$ cat config.mk
export PLATFORM = asap7
export DESIGN_NAME = mux_sweep_ctrl
export DESIGN_NICKNAME = d
export VERILOG_FILES = /design/src/rtl/mux_sweep_ctrl.sv
export SDC_FILE = /design/constraint.sdc
export NUM_CORES = 1
export LEC_CHECK = 0
export BUFFER_PORTS_ARGS = -buffer_cell BUFx2_ASAP7_75t_R
export CORE_AREA = 1.5 1.5 7.8 9.6
export CORNER = WC
export CTS_CLUSTER_DIAMETER = 10
export DETAILED_ROUTE_END_ITERATION = 12
export DIE_AREA = 0 0 9.3 11.1
export PLACE_DENSITY = 0.79
export SETUP_SLACK_MARGIN = 40.0
export SYNTH_ARGS = -nofsm -noshare
export SYNTH_HDL_FRONTEND = slang
export SYNTH_SLANG_ARGS = --single-unit
$ cat constraint.sdc
# times in ps, capacitances in fF
create_clock -name clk -period 501 [get_ports clk]
set_clock_uncertainty 5 [all_clocks]
set_input_delay 100.2 -clock clk [delete_from_list [all_inputs] [get_ports clk]]
set_output_delay 100.2 -clock clk [all_outputs]
set_load 3 [all_outputs]
$ cat src/rtl/mux_sweep_ctrl.sv
// Sweep sequencer for a 2**SEL_W-lane read mux: steps sel from first_sel to last_sel (wrapping)
// and streams {index, lane value} over valid/ready. Define SWEEP_SKIP_ZERO_EN to suppress zero-valued lanes.
module mux_sweep_ctrl #(
  parameter int SEL_W  = 8,
  parameter int DATA_W = 4
) (
  input  logic              clk,
  input  logic              rst_n,
  input  logic              start,
  input  logic              abort,
  input  logic [SEL_W-1:0]  first_sel,
  input  logic [SEL_W-1:0]  last_sel,
  output logic [SEL_W-1:0]  sel,
  input  logic [DATA_W-1:0] mux_out,
  output logic              out_valid,
  input  logic              out_ready,
  output logic [SEL_W-1:0]  out_idx,
  output logic [DATA_W-1:0] out_data,
  output logic              busy,
  output logic              done
);

  typedef enum logic [1:0] {IDLE, RUN, DRAIN} state_t;

  state_t              state_reg, state_next;
  logic [SEL_W-1:0]    sel_reg, sel_next;
  logic [SEL_W-1:0]    last_reg, last_next;
  logic                out_valid_reg, out_valid_next;
  logic [SEL_W-1:0]    out_idx_reg, out_idx_next;
  logic [DATA_W-1:0]   out_data_reg, out_data_next;
  logic                done_reg, done_next;
  logic                load;

  // The output register can take a new element when empty or being drained this cycle.
  assign load = !out_valid_reg || out_ready;

  always_ff @(posedge clk or negedge rst_n) begin
    if (!rst_n) begin
      state_reg     <= IDLE;
      sel_reg       <= '0;
      last_reg      <= '0;
      out_valid_reg <= 1'b0;
      out_idx_reg   <= '0;
      out_data_reg  <= '0;
      done_reg      <= 1'b0;
    end else begin
      state_reg     <= state_next;
      sel_reg       <= sel_next;
      last_reg      <= last_next;
      out_valid_reg <= out_valid_next;
      out_idx_reg   <= out_idx_next;
      out_data_reg  <= out_data_next;
      done_reg      <= done_next;
    end
  end

  always_comb begin
    state_next     = state_reg;
    sel_next       = sel_reg;
    last_next      = last_reg;
    out_valid_next = out_valid_reg;
    out_idx_next   = out_idx_reg;
    out_data_next  = out_data_reg;
    done_next      = 1'b0;
    case (state_reg)
      IDLE: begin
        if (start && !abort) begin
          sel_next   = first_sel;
          last_next  = last_sel;
          state_next = RUN;
        end
      end
      RUN: begin
        if (abort) begin
          out_valid_next = 1'b0;
          state_next     = IDLE;
        end else if (load) begin
`ifdef SWEEP_SKIP_ZERO_EN
          // A zero lane still consumes a step but presents nothing.
          if (mux_out == '0) begin
            out_valid_next = 1'b0;
          end else begin
            out_valid_next = 1'b1;
            out_idx_next   = sel_reg;
            out_data_next  = mux_out;
          end
`else
          out_valid_next = 1'b1;
          out_idx_next   = sel_reg;
          out_data_next  = mux_out;
`endif
          if (sel_reg == last_reg) begin
            state_next = DRAIN;
          end else begin
            sel_next = sel_reg + SEL_W'(1);
          end
        end
      end
      DRAIN: begin
        if (abort) begin
          out_valid_next = 1'b0;
          state_next     = IDLE;
        end else if (load) begin
          out_valid_next = 1'b0;
          done_next      = 1'b1;
          state_next     = IDLE;
        end
      end
      default: state_next = IDLE;
    endcase
  end

  assign sel       = sel_reg;
  assign out_valid = out_valid_reg;
  assign out_idx   = out_idx_reg;
  assign out_data  = out_data_reg;
  assign done      = done_reg;
  assign busy      = (state_reg != IDLE);

endmodule

==> flow_metrics.py, run 1 <==
metrics = {
    "cells_and_area": {
        "num-nets-final": 283,
        "syn_to_final_growth_pct": 25.62,
        "seqCellArea_sq_um": 12.13,
        "multi_input_area_sq_um": 11.58,
        "fill_cells": 278,
        "num_antenna_cells": 0,
        "final_layout_size_suffix_gt1_share_pct": 35.52,
    },
    "floorplan": {
        "fp.coreArea_sq_um": 49.05,
        "fp-row-count": 29,
        "start_util_pct": 52.79,
        "ios": 48,
        "die_w_um": 9.300,
        "dieArea_sq_um": 103.2,
        "die_height_um": 11.10,
    },
    "placed_design": {
        "dp_hpwl_um": 380.2,
        "gp_congestion": 0.5181,
        "numPortBuffers": 47,
    },
    "clock_tree": {
        "hold_buffers": 0,
        "clk_pin_slew_worst_paths_ps": 48,
        "clockBufferDepth": 2,
        "cts_resized": 0,
        "clock-root-buffer": "BUFx2",
        "cts_tree": "done",
        "cts_made_buffers": 5,
        "cts_setup_buffers": 0,
        "insertion_delay_ps": 76,
        "ctsHtreeMaxLevel": 2,
        "cts.sinks": 32,
    },
    "hold_path": {
        "hold_path.class": "in -> reg",
    },
    "power": {
        "pwr-share-seq_pct": 38.7,
        "powerDensity_mw_per_mm2": 7964,
        "vdd_drop_max_v": 0.001559,
        "p_sw_mw": 0.09628,
        "netSwitchingFraction_pct": 37.16,
        "combPwrFrac_pct": 46.3,
        "pwr-share-clk_pct": 15.0,
        "p_leak_nw": 282.1,
        "power.internal_mw": 0.1625,
    },
    "setup_path": {
        "cp_data_required_time_ps": 544,
        "worstSetupPathType": "reg -> reg",
        "crit_buf_inv": 0,
        "crit_chain": "XNOR2x2 -> AND4x1 -> AO21x1 -> AO221x1 -> OA211x2",
        "crit_path_top_delay_cell": "DFFASRHQNx1",
        "startpoint_type": "flop",
        "cpPeakStageDelay_ps": 124,
        "cp_max_fo": 10,
        "end_kind": "flop",
        "arrival_ps": 485,
        "path_delay_family": "compound AO/OA/AOI/OAI gates",
    },
    "synth": {
        "yosysSeqAreaShare_pct": 46.85,
        "synthTopCellsByArea": "DFFASRHQNx1, AO21x1, XNOR2x2, INVx1, NAND2x1",
        "yosysTopAreaCell": "DFFASRHQNx1",
        "synth_common_cells": "DFFASRHQNx1, INVx1, AO21x1, NAND2x1, NOR2x1",
        "syn_avg_cell_area_sq_um": 0.1439,
        "ys_warn_count": 1,
        "synthAdderAreaFrac_pct": 0,
        "syn-instance-count": 180,
        "synth-simple-area-share_pct": 19.54,
        "async_flop_share_pct": 100.0,
        "synth_xor_xnor_area_share_pct": 4.955,
        "synth_comb_area_leader": "compound AO/OA/AOI/OAI gates",
        "synth_cell_type_count": 31,
        "synthFlopType": "DFFASRHQNx1",
        "synth_top_area_share_pct": 46.85,
        "synth-compound-area-share_pct": 20.21,
        "post-synth-top-count-cell": "DFFASRHQNx1",
        "synth_area_sq_um": 25.89,
        "synth_seq_cells": 32,
    },
    "timing": {
        "holdWs_ps": 41.13,
        "grt_setup_unrepaired": "false",
        "fin_tns_setup_ps": 0,
        "slew_headroom_pct": 35.10,
        "slew_viol_final": 0,
        "post-route-min-period_ps": 442.6,
        "max_freq_mhz": 2259,
        "setup_viol": 0,
        "hold_viol": 0,
        "fin_crit_sh_pct": 88.34,
        "tightest_slew_ps": 207.7,
    },
    "grt": {
        "grt_pass1_vias": 1784,
        "grt.overflow.total": 0,
        "grt_max_degree": 33,
        "grt_use_total_pct": 6.072,
        "grt_pass1_wl_um": 810,
    },
    "routing": {
        "vias": 1867,
        "wl_um": 475,
        "routedWlPerCell_um": 1.498,
        "routed_via_density": 5.890,
        "final_antenna_net_count": 0,
        "drtPass1Iterations": 2,
        "drc": 0,
        "first_iter_violations": 43,
    },
    "status": {
        "outcome": "complete, no violations",
    },
    "flow_run": {
        "max-cap-violations": 0,
    },
}
## worst register-to-register path: stages, from the launching register on
cell,delay (ps)
DFFASRHQNx1,124
XNOR2x2,54
AND4x1,53
AO21x1,79
AO221x1,62
OA211x2,39
## stage by stage
step | instances | power (mW) | instance area, sq um | utilization [%] | worst slack (ps)
finish | 317 | 0.2591 | 32.53 | 66.32 | 58.41
global placement | 309 | 0.2215 | 31.74 | 64.71 | 58.84
global route | 317 | 0.2692 | 32.53 | 66.32 | 47.36
floorplan | 211 | 0.1933 | 27.25 | - | 84.26
detailed placement | 309 | 0.2226 | 31.74 | 64.71 | 54.98
CTS | 317 | 0.2606 | 32.53 | 66.32 | 63.11
## final cells by class
type	instances	share of cell area, %
clock buffer	7	2.196
tie	32	4.303
timing repair buffer	51	11.65
clock inverter	1	0.2241
tap	58	5.199
inverter	26	3.541
multi-input combinational	110	35.59
sequential	32	37.29
## logic make-up (layout without fill, tap and decap cells)
logic type,after synthesis,after routing
AOI/OAI and AO/OA,47,47
DFF,32,32
xor gates and xnor gates,8,8
and+or+nand+nor,55,55
buffers and inverters,37,85
other,1,32
## worst paths after layout
check,cells past startpoint,slack (ps),end,startpoint
worst max-delay path,5,58,sel[3],sel[0]
worst min-delay path,2,41,last_reg[3],last_sel[3]
worst max register to register,5,58,sel[3],sel[0]
worst min register to register,1,94,sel[7],sel[7]
max in group asynchronous,1,390,sel[6],rst_n
min in group asynchronous,1,49,last_reg[3],rst_n
## power by group through the flow
stage               Combinational [mW]  Sequential (mW)  Clock (mW)
floorplan                       0.0936           0.0997           0
global route                     0.126            0.102      0.0408
CTS                              0.121            0.100      0.0393
detailed placement               0.121            0.102           0
finish                           0.120            0.100      0.0389
global placement                 0.120            0.102           0
## placed cells by master, fill, tap and decap left out
cell type    count
INVx2            1
OA21x2          10
TIEHIx1         32
AND3x1          10
OAI22x1          1
AOI211x1         1
NOR2x1          11
OR5x1            1
NAND2x1         12
AO211x2          2
BUFx8            2
AO22x1           1
OR3x1            6
AO221x1          2
BUFx2           55
AO32x1           1
AND4x1           5
NAND3x1          1
AOI21x1          1
OAI21x1          3
DFFASRHQNx1     32
NAND2x2          1
OR4x1            1
AOI22x1          2
OR2x2            1
OA211x2          4
BUFx6f           1
INVx3            1
AND2x2           6
XNOR2x2          8
INVx1           25
AO21x1          19
## metal layers
metal | wire length, um | GRT usage, %
M7 | 0 | 0
M3 | 230 | 12.42
M5 | 36 | 3.511
M2 | 162 | 11.49
M4 | 46 | 2.317
M6 | 0 | 0
(Power assumes the default switching activity.)
==> inputs of run 2 (changes only) <==
==> constraint.sdc (replaced) <==
# times in ps, capacitances in fF
create_clock -name clk -period 440 [get_ports clk]
set_clock_uncertainty 5 [all_clocks]
set_input_delay 88 -clock clk [delete_from_list [all_inputs] [get_ports clk]]
set_output_delay 88 -clock clk [all_outputs]
set_load 3 [all_outputs]
==> flow_metrics.py, run 2 (synthesis gave the netlist of run 1 again) <==
metrics = {
    "power": {
        "combPwrFrac_pct": 48.8,
        "pwr-share-seq_pct": 37.5,
        "power.internal_mw": 0.1901,
        "netSwitchingFraction_pct": 37.33,
        "powerDensity_mw_per_mm2": 8893,
        "pwr-share-clk_pct": 13.7,
        "vdd_drop_max_v": 0.001831,
        "p_sw_mw": 0.1134,
        "p_leak_nw": 312.4,
    },
    "timing": {
        "slew_viol_final": 0,
        "grt_setup_unrepaired": "true",
        "setup_ws_ps": 36.70,
        "setup_viol": 0,
        "slew_headroom_pct": 35.84,
        "post-route-min-period_ps": 403.3,
        "hold_viol": 0,
        "max_freq_mhz": 2480,
        "holdWs_ps": 27.23,
        "tightest_slew_ps": 205.3,
        "fin_tns_setup_ps": 0,
        "fin_crit_sh_pct": 91.66,
    },
    "setup_path": {
        "end_kind": "flop",
        "cp_max_fo": 5,
        "startpoint_type": "flop",
        "crit_path_top_delay_cell": "DFFASRHQNx1",
        "crit_chain": "XNOR2x2 -> AND4x1 -> AO21x2 -> AO221x1 -> OA211x2",
        "path_delay_family": "compound AO/OA/AOI/OAI gates",
        "reg2reg_to": "sel[3]",
        "cpPeakStageDelay_ps": 128,
        "worstSetupPathType": "reg -> reg",
        "ff2ff_setup_slack_ps": 37,
        "crit_buf_inv": 0,
        "r2r_start": "sel[0]",
        "cp_data_required_time_ps": 484,
        "arrival_ps": 447,
        "r2r_cells": 5,
    },
    "clock_tree": {
        "clk_pin_slew_worst_paths_ps": 49,
        "clockBufferDepth": 2,
        "cts_tree": "done",
        "hold_buffers": 0,
        "insertion_delay_ps": 77,
        "cts_made_buffers": 5,
        "clock-root-buffer": "BUFx2",
        "ctsHtreeMaxLevel": 2,
        "cts.sinks": 32,
    },
    "cells_and_area": {
        "final_cell_mix": "BUFx2, DFFASRHQNx1, TIEHIx1, INVx1, AO21x1",
        "fill_cells": 278,
        "final_common_cell": "BUFx2",
        "num-nets-final": 301,
        "syn_to_final_growth_pct": 31.93,
        "multi_input_area_sq_um": 11.88,
        "final_layout_size_suffix_gt1_share_pct": 41.88,
        "utilization_pct": 69.65,
        "stdcell_count": 335,
        "seqCellArea_sq_um": 12.13,
        "num_antenna_cells": 0,
    },
    "floorplan": {
        "ios": 48,
        "start_util_pct": 52.79,
        "die_w_um": 9.300,
        "dieArea_sq_um": 103.2,
        "die_height_um": 11.10,
        "fp.coreArea_sq_um": 49.05,
        "fp-row-count": 29,
    },
    "hold_path": {
        "hold_depth": 2,
        "hold_path.class": "in -> reg",
        "holdPathEnd": "out_data[2]",
        "hp-start": "mux_out[2]",
    },
    "grt": {
        "grt_use_total_pct": 6.215,
        "grt_max_degree": 33,
        "grt.overflow.total": 0,
        "grt_pass1_wl_um": 837,
        "grt_pass1_vias": 1798,
    },
    "routing": {
        "drc": 0,
        "wl_um": 516,
        "vias": 1931,
        "routed_via_density": 5.764,
        "routedWlPerCell_um": 1.540,
        "drtPass1Iterations": 3,
        "first_iter_violations": 42,
        "final_antenna_net_count": 0,
    },
    "flow_run": {
        "max-cap-violations": 0,
    },
    "placed_design": {
        "numPortBuffers": 47,
        "place_ws_ps": 3.838,
        "gp_congestion": 0.5112,
        "dp_hpwl_um": 382.2,
        "numPlacedInstances": 313,
    },
    "status": {
        "outcome": "complete, no violations",
    },
}
==> run 2: cell type report <==
class | count | area share, %
Tie cell | 32 | 4.097
Clock buffer | 7 | 1.878
Tap cell | 58 | 4.951
Multi-Input combinational cell | 111 | 34.78
Timing Repair Buffer | 68 | 15.11
Clock inverter | 1 | 0.2134
Inverter | 26 | 3.457
Sequential cell | 32 | 35.51
==> run 2: power by group through the flow <==
stage / logic [mW] / clock network (mW) / registers (mW)
floorplan: 0.107 / 0 / 0.114
CTS: 0.143 / 0.0422 / 0.114
detailed placement: 0.139 / 0 / 0.115
finish: 0.148 / 0.0418 / 0.114
global placement: 0.138 / 0 / 0.115
global route: 0.156 / 0.0445 / 0.115
==> run 2: routing by layer <==
layer | up-vias | routed length [um] | share of wire (%) | track usage (%)
M1 | 759 | - | - | -
M2 | 1015 | 181 | 35 | 12.96
M3 | 127 | 256 | 50 | 12.63
M4 | 30 | 49 | 9.5 | 1.925
M5 | 0 | 28 | 5.4 | 2.785
M6 | 0 | 0 | 0 | 0
M7 | - | 0 | 0 | 0
==> run 2: worst max path at each step <==
stage / to / slack (ps) / startpoint / cells after the start
after floorplan: sel[3] / 31 / sel[5] / 7
after global placement: sel[1] / 11 / out_ready / 6
after detailed placement: sel[2] / 4 / out_ready / 6
after CTS: sel[2] / 35 / state_reg[1] / 5
after global routing: busy / 28 / state_reg[1] / 4
final: sel[3] / 37 / sel[0] / 5
==> run 2: timing repair <==
action,4_1_cts,5_1_grt
cloned,1,0
pin swaps,1,7
resized for setup,8,7
endpoints found under the setup margin,11,22
setup buffers,6,7
==> run 2: worst register-to-register path, stage by stage (launching register included) <==
cell and delay (ps):
DFFASRHQNx1 128, XNOR2x2 57, AND4x1 53, AO21x2 53, AO221x1 41, OA211x2 39
==> run 2: stage by stage <==
stage,area [sq um],power (mW)
floorplan,27.25,0.2202
global placement,31.99,0.2530
detailed placement,31.99,0.2541
CTS,33.49,0.2991
global route,34.16,0.3153
finish,34.16,0.3038
